**src/rtl/trg_src_gen.sv**
```systemverilog
// rtl/trg_src_gen.sv - trigger-source front end: ext sync/filter, cycled trigger, coincidence mask
//
// Purpose: turns raw trigger sources into clock-synchronous, source-masked
// one-shot or level trigger requests for the trigger output controller.
//
// Ports:
//   clk_in           system clock
//   rst_n_in         asynchronous active-low reset
//   ext_trg_in       asynchronous external trigger, active-high
//   coincid_raw_in   coincidence level, synchronous to clk_in
//   trg_src_sel_in   source enables: [0] coincidence, [1] external, [2] cycled
//   trg_enb_in       global enable; 0 suppresses every request output
//   cyc_period_in    cycled period in prescaler ticks; 0 disables the source
//   cnt_clr_in       synchronous clear of both request counters
//   coincid_trg_out  registered, masked coincidence level
//   ext_trg_syn_out  one-clock external trigger request
//   cycled_trg_out   one-clock periodic trigger request
//   ext_trg_cnt_out  accepted external requests (wrapping)
//   cyc_trg_cnt_out  issued cycled requests (wrapping)
module trg_src_gen #(
  parameter int EXT_FILTER_LEN = 4,
  parameter int CYC_UNIT       = 50000,
  parameter int CNT_W          = 16
) (
  input  logic             clk_in,
  input  logic             rst_n_in,
  input  logic             ext_trg_in,
  input  logic             coincid_raw_in,
  input  logic [2:0]       trg_src_sel_in,
  input  logic             trg_enb_in,
  input  logic [7:0]       cyc_period_in,
  input  logic             cnt_clr_in,
  output logic             coincid_trg_out,
  output logic             ext_trg_syn_out,
  output logic             cycled_trg_out,
  output logic [CNT_W-1:0] ext_trg_cnt_out,
  output logic [CNT_W-1:0] cyc_trg_cnt_out
);

  localparam int            PW       = (CYC_UNIT > 1) ? $clog2(CYC_UNIT) : 1;
  localparam logic [PW-1:0] PRE_LAST = PW'(CYC_UNIT - 1);
  localparam logic [3:0]    FLEN     = 4'(EXT_FILTER_LEN);

  typedef enum logic [1:0] {E_IDLE, E_QUAL, E_HOLD, E_REL} ext_state_t;

  logic          ext_m;
  logic          ext_s;
  ext_state_t    ext_state;
  logic [3:0]    fcnt;
  logic          accept;
  logic [PW-1:0] pre;
  logic [7:0]    per;
  logic          cyc_hold;

  // Coincidence: stays a level, only masked and registered.
  always_ff @(posedge clk_in or negedge rst_n_in) begin
    if (!rst_n_in) begin
      coincid_trg_out <= 1'b0;
    end else begin
      coincid_trg_out <= coincid_raw_in & trg_src_sel_in[0] & trg_enb_in;
    end
  end

  // Two-flop synchroniser for the asynchronous external trigger.
  always_ff @(posedge clk_in or negedge rst_n_in) begin
    if (!rst_n_in) begin
      ext_m <= 1'b0;
      ext_s <= 1'b0;
    end else begin
      ext_m <= ext_trg_in;
      ext_s <= ext_m;
    end
  end

  // Deglitch filter: a level must persist FLEN samples to be accepted and
  // FLEN samples to be released, so one long level gives exactly one accept.
  // The filter runs regardless of masking, so a level already held when the
  // source is enabled is never reported.
  always_ff @(posedge clk_in or negedge rst_n_in) begin
    if (!rst_n_in) begin
      ext_state <= E_IDLE;
      fcnt      <= 4'd0;
      accept    <= 1'b0;
    end else begin
      accept <= 1'b0;
      case (ext_state)
        E_IDLE: begin
          if (ext_s) begin
            if (FLEN == 4'd1) begin
              accept    <= 1'b1;
              ext_state <= E_HOLD;
              fcnt      <= 4'd0;
            end else begin
              ext_state <= E_QUAL;
              fcnt      <= 4'd1;
            end
          end
        end
        E_QUAL: begin
          if (!ext_s) begin
            ext_state <= E_IDLE;
            fcnt      <= 4'd0;
          end else if (fcnt + 4'd1 == FLEN) begin
            accept    <= 1'b1;
            ext_state <= E_HOLD;
            fcnt      <= 4'd0;
          end else begin
            fcnt <= fcnt + 4'd1;
          end
        end
        E_HOLD: begin
          if (!ext_s) begin
            if (FLEN == 4'd1) begin
              ext_state <= E_IDLE;
              fcnt      <= 4'd0;
            end else begin
              ext_state <= E_REL;
              fcnt      <= 4'd1;
            end
          end
        end
        E_REL: begin
          if (ext_s) begin
            ext_state <= E_HOLD;
            fcnt      <= 4'd0;
          end else if (fcnt + 4'd1 == FLEN) begin
            ext_state <= E_IDLE;
            fcnt      <= 4'd0;
          end else begin
            fcnt <= fcnt + 4'd1;
          end
        end
        default: begin
          ext_state <= E_IDLE;
          fcnt      <= 4'd0;
        end
      endcase
    end
  end

  always_ff @(posedge clk_in or negedge rst_n_in) begin
    if (!rst_n_in) begin
      ext_trg_syn_out <= 1'b0;
    end else begin
      ext_trg_syn_out <= accept & trg_src_sel_in[1] & trg_enb_in;
    end
  end

  // Cycled source: prescaler ticks every CYC_UNIT clocks; the period counter
  // fires when it reaches or passes the programmed period, so lowering the
  // period below the running count fires on the next tick.
  assign cyc_hold = ~trg_enb_in | ~trg_src_sel_in[2] | (cyc_period_in == 8'd0);

  always_ff @(posedge clk_in or negedge rst_n_in) begin
    if (!rst_n_in) begin
      pre            <= '0;
      per            <= 8'd0;
      cycled_trg_out <= 1'b0;
    end else begin
      cycled_trg_out <= 1'b0;
      if (cyc_hold) begin
        pre <= '0;
        per <= 8'd0;
      end else if (pre == PRE_LAST) begin
        pre <= '0;
        if ({1'b0, per} + 9'd1 >= {1'b0, cyc_period_in}) begin
          per            <= 8'd0;
          cycled_trg_out <= 1'b1;
        end else begin
          per <= per + 8'd1;
        end
      end else begin
        pre <= pre + PW'(1);
      end
    end
  end

  // Request counters count the issued output pulses; clear wins.
  always_ff @(posedge clk_in or negedge rst_n_in) begin
    if (!rst_n_in) begin
      ext_trg_cnt_out <= '0;
      cyc_trg_cnt_out <= '0;
    end else if (cnt_clr_in) begin
      ext_trg_cnt_out <= '0;
      cyc_trg_cnt_out <= '0;
    end else begin
      if (ext_trg_syn_out) ext_trg_cnt_out <= ext_trg_cnt_out + CNT_W'(1);
      if (cycled_trg_out)  cyc_trg_cnt_out <= cyc_trg_cnt_out + CNT_W'(1);
    end
  end

endmodule

```
**config.mk**
```make
export PLATFORM = ihp-sg13g2
export DESIGN_NAME = trg_src_gen
export DESIGN_NICKNAME = d
export VERILOG_FILES = /design/src/rtl/trg_src_gen.sv
export SDC_FILE = /design/constraint.sdc
export NUM_CORES = 1
export LEC_CHECK = 0
export BUFFER_PORTS_ARGS = -buffer_cell sg13g2_buf_4
export CORE_UTILIZATION = 45
export DETAILED_ROUTE_END_ITERATION = 12
export PLACE_DENSITY = 0.66
export SETUP_SLACK_MARGIN = 0.2
export SYNTH_ARGS = -nofsm -noshare
export SYNTH_HDL_FRONTEND = slang
export SYNTH_SLANG_ARGS = --single-unit
```
**constraint.sdc**
```tcl
create_clock -name clk_in -period 2.1 [get_ports clk_in]
set_clock_uncertainty 0.2 [all_clocks]
set_input_delay 0.105 -clock clk_in [delete_from_list [all_inputs] [get_ports clk_in]]
set_output_delay 0.105 -clock clk_in [all_outputs]
set_load 0.005 [all_outputs]
```
* Yosys cells after proc, flatten, opt, wreduce, memory -nomap -nowiden *
Cells that the tools add are included.
W data, S select, Z words.

storage, ports and cells
  memories = 0
  register bits after elaboration = 68
  bits of input ports = 17
  output and inout port bits = 35
  logic and storage cells = 71
  bits in latches = 0
  memory bits (read-only) = 0
  bits in writable memories = 0

operators by class
  bitwise operators = 8
  div/mod/pow operators = 0
  multiply operators = 0
  $add $sub $neg = 6
  equality and inequality tests = 9
  muxes and demuxes = 28
  shifts and indexed selects = 0
  reductions and logical operators = 7
  magnitude comparators = 1

operator list
  cell                     count
  $mux W16                 6
  $add A16 B1 Y16 const B  3
  $mux W8                  3
  $mux W4                  5
  $eq A16 B16 Y1 const B   1
  $pmux W4 S4              1
  $mux W2                  6
  $add A8 B1 Y9 const B    1
  $ge A9 B8 Y1             1
  $add A8 B1 Y8 const B    1
  $logic_not A8 Y1         1
  $pmux W2 S4              1
  $mux W1                  6
  $ne A3 B3 Y1 const B     2
  $reduce_bool A2 Y1       3
  $add A4 B1 Y4 const B    1
  $and A1 B1 Y1            4
  $eq A2 B2 Y1 const B     2
  $eq A4 B3 Y1 const B     1
  $ne A2 B2 Y1 const B     2
  $reduce_and A4 Y1        1
  $eq A2 B1 Y1 const B     1
  $logic_not A2 Y1         1
  $not A1 Y1               2
  2 further kinds          3

* Logic depth before layout (Yosys ltp) *
Gate-level depths: netlist of run 1.

  depth after elaboration = 5
  mapped depth = 10
  mapped depth without buffers = 8

* Least setup slack after synthesis of run 1 *
OpenSTA, ideal clock, no wires.

  path kind = register to register
  start point = reg per[1]
  end point = reg per[3]
  period minus slack after synthesis = 1.607 ns
  arrival = 1.286 ns
  path slack = 0.493 ns
  buffers on the path = 2
  data required time = 1.778 ns
  library setup time = 0.122 ns
  cell stages (with the launch flop) = 11
  cells stage by stage = dfrbpq_1 > buf_8 > and4_1 > buf_8 > and2_1 > o21ai_1 > a221oi_1 > a221oi_1 > nor2_2 > nand4_1 > nand3_1

on the way
  cells in the longest elaborated chain, start to end = 5
  elaborated cells between the ends (all ways) = 6
  classes of those cells = add/sub: 2; order compare: 1; mux: 3

RTL lines
  what                    line  source
  start, declared         52    logic [7:0] per;
  start signal, assigned  170   per <= per + 8'd1;
  $add A8 B1 Y9           166   if ({1'b0, per} + 9'd1 >= {1'b0, cyc_period_in}) begin
  $ge A9 B8 Y1            166
  $mux W8 *               166
  $mux W8 *               164   end else if (pre == PRE_LAST) begin
  $mux W8 *               161   if (cyc_hold) begin

Every way passes the cells marked *; elsewhere a longest branch is shown, timed or not. The select of a mux whose other input is x is not followed.
A chain may end at the register's enable or synchronous reset.

* Final worst setup path of run 1 *
  start point = reg cycled_trg_out
  end point = reg cyc_trg_cnt_out[15]

on the way
  cells in the longest elaborated chain, start to end = 1

RTL lines
  what                          line  source
  start, declared               35    output logic cycled_trg_out,
  start signal, assigned        158   cycled_trg_out <= 1'b0;
  start signal, assigned        160   cycled_trg_out <= 1'b0;
  start signal, assigned        168   cycled_trg_out <= 1'b1;
  $reduce_bool A2 Y1 (no line)  n/a
  end signal, assigned          188   if (cycled_trg_out) cyc_trg_cnt_out <= cyc_trg_cnt_out + CNT_W'(1);
  end, declared                 37    output logic [CNT_W-1:0] cyc_trg_cnt_out

Every way passes these cells.

==> key figures, run 1 <==
Detailed routing
  • Post-route DRC violation count: 0
  • Vias: 2717
  • DRT Pass-1 Iters: 4
  • Routed Antenna Nets: 0
  • Wirelength per Cell: 21.7 um
  • Detailed Route Iter0 Violations: between 100 and 150
  • DRT Wirelength: 10.1 mm
  • Routed vias/inst: 5.81

Power
  • Power density over the cells: 380 nW/um^2
  • Leakage power: ~430 nW
  • Maximum VDD drop: 4980 uV

Floorplanning
  • DIE HEIGHT: between 150 and 200 um
  • Num rows: 31
  • Die width: ~150 um
  • Starting density of the core: 0.458
  • Ports: 52
  • CORE AREA: ~14000 um^2
  • Die area: between 20000 and 25000 um^2
  • N_taps: 0

Global route
  • Pin count of the biggest net entering global routing: 17
  • Vias in the first global route: 2879
  • Global-route wire length before repair: about 17 mm
  • Gr ovfl total: 0
  • GRT Total Usage: 0.0630
  • Antenna violations before repair: 0

Clock tree
  • H-Tree Level Count: 4
  • CTS Buf Count: 17
  • Longest Clk Path Bufs: 2
  • Clk Latency, worst-skew pair: ~0.33 ns
  • CTS Sinks: just under 70
  • Clock-pin transition on the worst setup and hold timing paths: 0.03 ns
  • Root buffer cell: buf_4
  • TritonCTS clock tree: built

Worst hold path
  • Hold Path Class: register to register
  • Hold Path Depth: 0
  • Hold Startpoint: ext_m
  • Worst Hold Path EP: ext_s

STA
  • Setup_tns: 0 ns
  • Relative slew margins: 0.877
  • Final worst-path cycle share: 0.833
  • Max Slew Vio Count: 0
  • Fin worst setup slack: 0.351 ns
  • Endpoints failing setup: 0
  • Max-fanout violation count: 1
  • Tightest Pin Transition: 0.308 ns
  • RSZ-0062 raised after global routing: true
  • Final Hold Viols: 0
  • Max Fclk: between 0.5 and 0.6 GHz
  • Min Tclk post-route: 1.75 ns

Synthesis
  • Simple-gate share of the synthesized area: 0.247
  • Post-synth top flop: dfrbpq_1
  • Post-synthesis xor/xnor area fraction: 0.119
  • Post-Syn Nets: 378
  • Post-synthesis sequential area ratio: 0.525
  • Compound-Gate Fraction of Synth Area: 0.0604
  • Warnings, synthesis: 1
  • Mean Syn Cell Area: 17.6 um^2
  • Post-synth top area share: 0.525
  • Mapped Cells: 361
  • Library cells used by synthesis: 30
  • Register bit total from synthesis: 68
  • Top cells by count, synth: dfrbpq_1, nor2_1, xor2_1, nand2_1
  • Largest family of logic cells by synthesized area: simple AND/OR/NAND/NOR gates
  • Mux contribution to synthesized area: 0.00601
  • Dominant cells by area after synthesis: dfrbpq_1, nor2_1, xor2_1
  • Count leader, synth: dfrbpq_1
  • Top cell type by total area after synthesis: dfrbpq_1
  • Synth Cell Area: 6340 um^2

Critical path
  • R2r endpoint: cyc_trg_cnt_out[15]
  • Critical Path Max Stage Delay: 0.25 ns
  • Slowest cell on the critical path: and4_1
  • CP Launch Type: register
  • R2R cell count: 8
  • Worst endpoint required time: roughly 2.1 ns
  • Reg-to-Reg Start: cycled_trg_out
  • CP most frequent cell: nor2_1
  • Buf/Inv on CP: 0
  • Critical Path Sink Type: register
  • Worst R2R Setup Slack: approximately 0.35 ns
  • CP Class: register to register
  • Crit-path cells: and4_1 -> nand4_1 -> nor2_1 -> and3_1 -> and2_1 -> nand3_1 -> xor2_1 -> nor2_1
  • Crit path DAT: 1.76 ns
  • CP top delay family: simple AND/OR/NAND/NOR gates
  • Max FO, Critical Path: 5

Placement
  • Dpl ws: around 0.3 ns
  • Placed Instances: about 430
  • Placer congestion estimate: between 0.4 and 0.5
  • Port Buffer Count: 51
  • HPWL after detailed placement: 7.53 mm

Finish
  • Final core utilization: 0.557
  • Layout cell share with drive strength beyond 1: 0.158
  • Nets@finish: 475
  • # fillers: around 750
  • Post-route insts no fill: 468
  • Layout area overhead: 21.5%
  • Ant. Diodes: 0

Status
  • Failing checks: max-fanout violations
  • Status: complete, but fails checks

Job
  • Max-cap violation count: 0
==> worst max path at each step <==
stage / start / to / slack [ns] / cells past startpoint
6_report: cycled_trg_out / cyc_trg_cnt_out[15] / 0.35 / 8
5_1_grt: per[2] / per[0] / 0.19 / 9
4_1_cts: per[3] / per[0] / 0.28 / 8
3_5_place_dp: per[3] / per[3] / 0.30 / 8
3_3_place_gp: per[3] / per[0] / 0.32 / 8
2_1_floorplan: per[1] / per[3] / 0.49 / 10
==> cells by family after synthesis <==
family	after synthesis
AOI/OAI and AO/OA	37
xor gates and xnor gates	52
buffers and inverters	22
DFF	68
muxes	2
and+or+nand+nor	180
==> flip-flops by register name, indices dropped and copies added (netlist names), 2 cells and up <==
name             cells
ext_state            2
ext_trg_cnt_out     16
per                  8
fcnt                 4
cyc_trg_cnt_out     16
pre                 16
==> per-stage QoR <==
step                      hold WS, ns  power, mW  instance area (um^2)
after floorplan               -0.0628       1.92                  6340
after global placement        -0.0142       1.97                  7050
after detailed placement     -0.00340       1.98                  7050
after CTS                     0.00550       2.95                  7650
after global routing          0.00832       3.03                  7700
final                         0.00370       2.93                  7700
==> layout by cell type (no fill, tap or decap), types with 2 or more instances in the layout <==
cell type / netlist / routed
a22oi_1: 3 / 3
and2_1: 10 / 10
nand3_1: 22 / 22
a21o_1: 4 / 4
nor2_1: 60 / 60
nand2_2: 2 / 2
or2_1: 2 / 2
and3_1: 6 / 6
dfrbpq_1: 68 / 68
buf_1: 5 / 31
nand3b_1: 3 / 3
a21oi_1: 10 / 10
buf_8: 7 / 16
dlygate4sd3_1: 0 / 9
inv_1: 8 / 20
xor2_1: 30 / 30
o21ai_1: 15 / 15
buf_4: 1 / 53
nor4_1: 2 / 2
nand4_1: 11 / 11
nand2_1: 27 / 27
nor2b_1: 10 / 10
a221oi_1: 5 / 5
and4_1: 5 / 4
nor3_1: 13 / 13
nand2b_1: 6 / 6
xnor2_1: 22 / 22
==> worst reg2reg max path, delay by kind of cell (launching register included) <==
| kind | cells | stage delay, ns |
|---|---|---|
| flip-flops | 1 | 0.23 |
| AND/OR/NAND/NOR | 7 | 1.09 |
| XOR/XNOR | 1 | 0.11 |
==> what timing repair did <==
item                                   4_1_cts  5_1_grt
setup endpoints to repair                    0        5
resized for setup                            0        1
endpoints found under the hold margin       42        0
setup buffers                                0        5
hold buffers                                 9        0
==> power breakdown <==
| group | internal (mW) | total [mW] | switching [mW] |
|---|---|---|---|
| Combinational | 0.0667 | 0.135 | 0.0681 |
| Sequential | 1.80 | 1.83 | 0.0308 |
| Clock | 0.590 | 0.958 | 0.367 |
==> layer usage <==
layer / vias to the layer above / track usage / wire (um)
Metal5: - / 0 / 0
Metal4: 0 / 0 / 74
Metal3: 19 / 0.100 / 4570
Metal2: 1218 / 0.159 / 5500
Metal1: 1480 / - / -
==> area by class of cell <==
type                            instances  area [um^2]  area share
Sequential cell                        68         3330       0.433
Multi-Input combinational cell        271         2740       0.356
Timing Repair Buffer                   92         1130       0.146
Clock buffer                           17          392      0.0509
Clock inverter                         12         65.3     0.00848
Inverter                                8         43.5     0.00566
(Power assumes the default switching activity.)
==> run 2: changes to the inputs <==
Settings changed: ABC_AREA set to 1, PLACE_DENSITY 0.66 to 0.67.
Clock period 2.1 ns to 1.8 ns, I/O delays scaled along.
==> key figures, run 2 <==
STA
  • Final Hold Viols: 0
  • Max-fanout violation count: 1
  • Min Tclk post-route: 1.63 ns
  • Relative slew margins: 0.901
  • Max Fclk: slightly above 0.6 GHz
  • Setup_tns: 0 ns
  • Final worst-path cycle share: 0.906
  • Endpoints failing setup: 0
  • Max Slew Vio Count: 0
  • RSZ-0062 raised after global routing: true
  • Fin worst setup slack: 0.169 ns
  • Hold Worst Slack: 0.0117 ns
  • Tightest Pin Transition: between 0.2 and 0.25 ns

Critical path
  • Max FO, Critical Path: 3
  • Crit path DAT: 1.63 ns
  • CP Class: register to register
  • Critical Path Sink Type: register
  • Worst endpoint required time: 1.80 ns
  • R2R cell count: 14
  • CP Launch Type: register

Synthesis
  • Register bit total from synthesis: 68
  • Top cell type by total area after synthesis: dfrbpq_1
  • Library cells used by synthesis: 25
  • Count leader, synth: nor2_1
  • Warnings, synthesis: 1
  • Mean Syn Cell Area: 15.2 um^2
  • Mapped Cells: between 300 and 400
  • Post-synth top area share: 0.557
  • Dominant cells by area after synthesis: dfrbpq_1, nor2_1, nor3_1
  • Post-synthesis sequential area ratio: 0.557
  • Post-synth top flop: dfrbpq_1
  • Post-Syn Nets: roughly 400
  • Top cells by count, synth: nor2_1, dfrbpq_1, inv_1, nand2_1, nor3_1
  • Synth Cell Area: 5980 um^2

Global route
  • Pin count of the biggest net entering global routing: 17
  • GRT Total Usage: 0.0681
  • Antenna violations before repair: 0
  • Gr ovfl total: 0
  • Global-route wire length before repair: 17.6 mm
  • Vias in the first global route: 2948

Finish
  • Ant. Diodes: 0
  • Commonest cells after routing, fill and taps aside: nor2_1, inv_1, buf_1, dfrbpq_1, buf_4
  • Finished Cell Area: approximately 8100 um^2
  • # fillers: 668
  • Layout area overhead: 36.0%
  • Final core utilization: 0.625
  • Most common cell after layout, fill and taps aside: nor2_1
  • Sequential cell area: 3350 um^2
  • Area of the multi-input gates: 2450 um^2
  • Nets@finish: ~570
  • Regs by FF count: cyc_trg_cnt_out: 16 flops, ext_trg_cnt_out: 16 flops, pre: 16 flops
  • Layout cell share with drive strength beyond 1: 0.252
  • Post-route insts no fill: 559

Clock tree
  • CTS Buf Count: 17
  • H-Tree Level Count: 4
  • Clk Latency, worst-skew pair: 0.33 ns
  • Root buffer cell: buf_4
  • CTS Sinks: 68
  • TritonCTS clock tree: built
  • Longest Clk Path Bufs: 2
  • Clock-pin transition on the worst setup and hold timing paths: 0.03 ns

Floorplanning
  • Die width: between 150 and 200 um
  • DIE HEIGHT: 150 um
  • Starting density of the core: 0.460
  • CORE AREA: 13000 um^2
  • Ports: 52
  • Num rows: 30
  • N_taps: 0
  • Die area: 22600 um^2

Status
  • Failing checks: max-fanout violations
  • Status: complete, but fails checks

Detailed routing
  • Post-route DRC violation count: 0
  • Wirelength per Cell: between 15 and 20 um
  • Routed vias/inst: 5.41
  • Routed Antenna Nets: 0
  • DRT Wirelength: 11.1 mm
  • Vias: 3024
  • DRT Pass-1 Iters: 4
  • Detailed Route Iter0 Violations: 181

Power
  • Power density over the cells: 422 nW/um^2
  • Maximum VDD drop: 6430 uV
  • Leakage power: about 360 nW
  • Overall Power: 3.43 mW

Job
  • Max-cap violation count: 0

Placement
  • Placed Instances: 466
  • Placed Area: 6890 um^2
  • Port Buffer Count: 51
  • HPWL after detailed placement: around 7.7 mm
  • Placer congestion estimate: 0.530
  • Dpl ws: roughly 0.035 ns

Worst hold path
  • Hold Path Depth: 7
  • Hold Path Class: input port to register
## run 2: logic make-up after synthesis
family | Yosys count | synth area share
simple gates | 244 | 0.349
flops | 68 | 0.557
buf+inv | 63 | 0.0591
xor+xnor | 6 | 0.0146
compound gates | 13 | 0.0203
## run 2: final timing paths
check	endpoint	slack, ns	from
max	ext_trg_cnt_out[7]	0.17	ext_trg_cnt_out[1]
max reg2reg	ext_trg_cnt_out[7]	0.17	ext_trg_cnt_out[1]
min	per[0]	0.01	cyc_period_in[5]
max in group asynchronous	ext_m	0.74	rst_n_in
min in group asynchronous	cyc_trg_cnt_out[15]	0.14	rst_n_in
min reg2reg	accept	0.09	ext_state[1]
## run 2: critical path, stage by stage (launching register included)
cell and delay, ns:
dfrbpq_2 0.20, inv_2 0.04, nor3_2 0.10, nand4_1 0.15, buf_1 0.11, buf_1 0.06, buf_1 0.07, buf_1 0.07
buf_2 0.07, buf_1 0.06, buf_1 0.06, buf_2 0.08, nor2_2 0.08, nor2_2 0.05, nor3_2 0.09
## run 2: timing repair
| action | 4_1_cts | 5_1_grt |
|---|---|---|
| endpoints found under the hold margin | 43 | 5 |
| hold buffers | 12 | 2 |
| endpoints found under the setup margin | 21 | 27 |
| gates resized for setup | 8 | 44 |
| pin swaps | 14 | 32 |
| setup buffers | 24 | 27 |
## run 2: power by group
group | total (mW) | internal, mW | switching, mW
Sequential | 2.13 | 2.11 | 0.0197
Clock | 1.12 | 0.689 | 0.430
Combinational | 0.180 | 0.0748 | 0.105
## run 2: layer usage
layer,GRT usage,vias up,wire length (um)
Metal4,0,0,318
Metal2,0.179,1323,6270
Metal5,0,-,0
Metal3,0.102,60,4500
Metal1,-,1641,-
## run 2: area by class of cell
type	count	area share
clock inverters	12	0.00803
flip-flops and latches	68	0.412
clock buffers	17	0.0482
multi-input cells	263	0.301
repair buffers	141	0.191
inverters	58	0.0397
==> run 3: changes to the inputs <==
--- a/config.mk
+++ b/config.mk
@@ -10,5 +10,6 @@
 export CORE_UTILIZATION = 45
 export DETAILED_ROUTE_END_ITERATION = 12
-export PLACE_DENSITY = 0.67
+export PLACE_DENSITY = 0.71
+export REMOVE_ABC_BUFFERS = 1
 export SETUP_SLACK_MARGIN = 0.2
 export SYNTH_ARGS = -nofsm -noshare
==> constraint.sdc (replaced) <==
create_clock -name clk_in -period 1.8 [get_ports clk_in]
set_clock_uncertainty 0.2 [all_clocks]
set_input_delay 0.36 -clock clk_in [delete_from_list [all_inputs] [get_ports clk_in]]
set_output_delay 0.36 -clock clk_in [all_outputs]
set_load 0.005 [all_outputs]
==> key figures, run 3 (synthesized netlist as in run 2, its figures left out) <==
STA
  • Hold Worst Slack: around 0.018 ns
  • Final Hold Viols: 0
  • Endpoints failing setup: 0
  • RSZ-0062 raised after global routing: true
  • Tightest Pin Transition: 0.218 ns
  • Min Tclk post-route: around 1.7 ns
  • Final worst-path cycle share: 0.959
  • Max Fclk: approximately 0.58 GHz
  • Setup_tns: 0 ns
  • Max Slew Vio Count: 0
  • Max-fanout violation count: 1
  • Relative slew margins: 0.913

Clock tree
  • CTS Sinks: around 70
  • H-Tree Level Count: 4
  • Clock-pin transition on the worst setup and hold timing paths: ~0.030 ns
  • TritonCTS clock tree: built
  • Longest Clk Path Bufs: 2
  • CTS Buf Count: 17
  • Clk Latency, worst-skew pair: 0.33 ns
  • Root buffer cell: buf_4

Job
  • Max-cap violation count: 0

Finish
  • Regs by FF count: cyc_trg_cnt_out: 16 flops, ext_trg_cnt_out: 16 flops, pre: 16 flops
  • Layout area overhead: 33.7%
  • Post-route insts no fill: 558
  • Final core utilization: 0.615
  • Most common cell after layout, fill and taps aside: buf_1
  • Layout cell share with drive strength beyond 1: 0.229
  • Commonest cells after routing, fill and taps aside: buf_1, nor2_1, inv_1, dfrbpq_1, buf_4
  • Ant. Diodes: 0
  • Finished Cell Area: 8000 um^2
  • Nets@finish: around 570

Global route
  • Global-route wire length before repair: 17.4 mm
  • GRT Total Usage: 0.0674
  • Pin count of the biggest net entering global routing: 17
  • Gr ovfl total: 0
  • Antenna violations before repair: 0
  • Vias in the first global route: between 2000 and 3000

Critical path
  • Slowest cell on the critical path: nand4_1
  • Worst Setup EP: cyc_trg_cnt_out[7]
  • R2R cell count: 14
  • Crit path DAT: 1.73 ns
  • CP most frequent cell: buf_1
  • CP Class: register to register
  • Reg-to-Reg Start: cyc_trg_cnt_out[0]
  • Critical Path Sink Type: register
  • Worst endpoint required time: 1.80 ns
  • Crit. Startpoint: cyc_trg_cnt_out[0]
  • Crit-path cells: nand2_2 -> nor3_2 -> nand4_1 -> buf_1 -> buf_1 -> buf_1 -> buf_1 -> buf_1 -> buf_2 -> buf_1 -> buf_2 -> nor2_2 -> nor2_2 -> nor3_2
  • CP top delay family: buffers and inverters
  • Max FO, Critical Path: 3
  • Worst R2R Setup Slack: 0.07 ns
  • Critical path depth: 14
  • CP Launch Type: register
  • Buf/Inv on CP: 8
  • R2r endpoint: cyc_trg_cnt_out[7]
  • Critical Path Max Stage Delay: 0.21 ns

Placement
  • Port Buffer Count: 51
  • HPWL after detailed placement: around 7.9 mm
  • Placed Instances: 467
  • Placed Area: between 6000 and 7000 um^2
  • Placer congestion estimate: 0.549

Floorplanning
  • Die width: 150 um
  • Ports: 52
  • Num rows: 30
  • Starting density of the core: 0.460
  • CORE AREA: 13000 um^2
  • N_taps: 0
  • DIE HEIGHT: 150 um
  • Die area: between 20000 and 25000 um^2

Power
  • Power density over the cells: ~430 nW/um^2
  • Leakage power: around 360 nW
  • Maximum VDD drop: 5800 uV

Detailed routing
  • Post-route DRC violation count: 0
  • Wirelength per Cell: about 20 um
  • Vias: 3078
  • Routed Antenna Nets: 0
  • DRT Pass-1 Iters: 4
  • Detailed Route Iter0 Violations: 116
  • Routed vias/inst: 5.52
  • DRT Wirelength: around 11 mm

Status
  • Status: complete, but fails checks
  • Failing checks: max-fanout violations

Worst hold path
  • Hold Path Class: input port to register
## run 3: cell count changes in the layout (fill, tap and decap cells not counted), moves of 2 or more
cell	change
buf_1	+14
dlygate4sd3_1	-9
buf_2	-7
nor3_1	+5
nor3_2	-5
dfrbpq_1	-2
dfrbpq_2	+2
nor2_1	+2
nor2_2	-2
## run 3: final cells by class
cell class	instances	area (um^2)
fillers	676	5010
repair buffers	140	1460
multi-input cells	263	2400
clock buffers	17	392
clock inverters	12	65.3
flip-flops and latches	68	3350
inverters	58	321
## run 3: what timing repair did
action / 4_1_cts / 5_1_grt
setup buffers: 25 / 33
endpoints found under the setup margin: 17 / 24
endpoints found under the hold margin: 6 / 1
resized for setup: 14 / 24
pin swaps: 15 / 27
hold buffers: 3 / 1
## run 3: report_power, final
group          internal (mW)  switching (mW)
sequential              2.11          0.0195
clock                  0.689           0.415
combinational         0.0663           0.105
total                   2.87           0.540
## run 3: how the worst min path moves through the flow
stage,cells after the start,end,startpoint
CTS,2,ext_trg_syn_out,trg_src_sel_in[1]
global route,2,ext_trg_syn_out,trg_enb_in
floorplan,0,ext_s,ext_m
detailed placement,0,ext_s,ext_m
finish,2,ext_trg_syn_out,trg_enb_in
global placement,0,ext_s,ext_m
## run 3: metrics by stage
| step | worst slack, ns | power, mW |
|---|---|---|
| 6_report | 0.0741 | 3.41 |
| 5_1_grt | 0.0186 | 3.52 |
| 4_1_cts | 0.199 | 3.43 |
| 3_5_place_dp | 0.104 | 2.32 |
| 3_3_place_gp | 0.131 | 2.31 |
| 2_1_floorplan | 0.0564 | 2.23 |
## run 3: routing by layer
metal,wire length (um),vias up,global-route usage
Metal4,229,0,0
Metal5,0,-,0
Metal2,6240,1382,0.179
Metal3,4640,51,0.0994
Metal1,-,1645,-
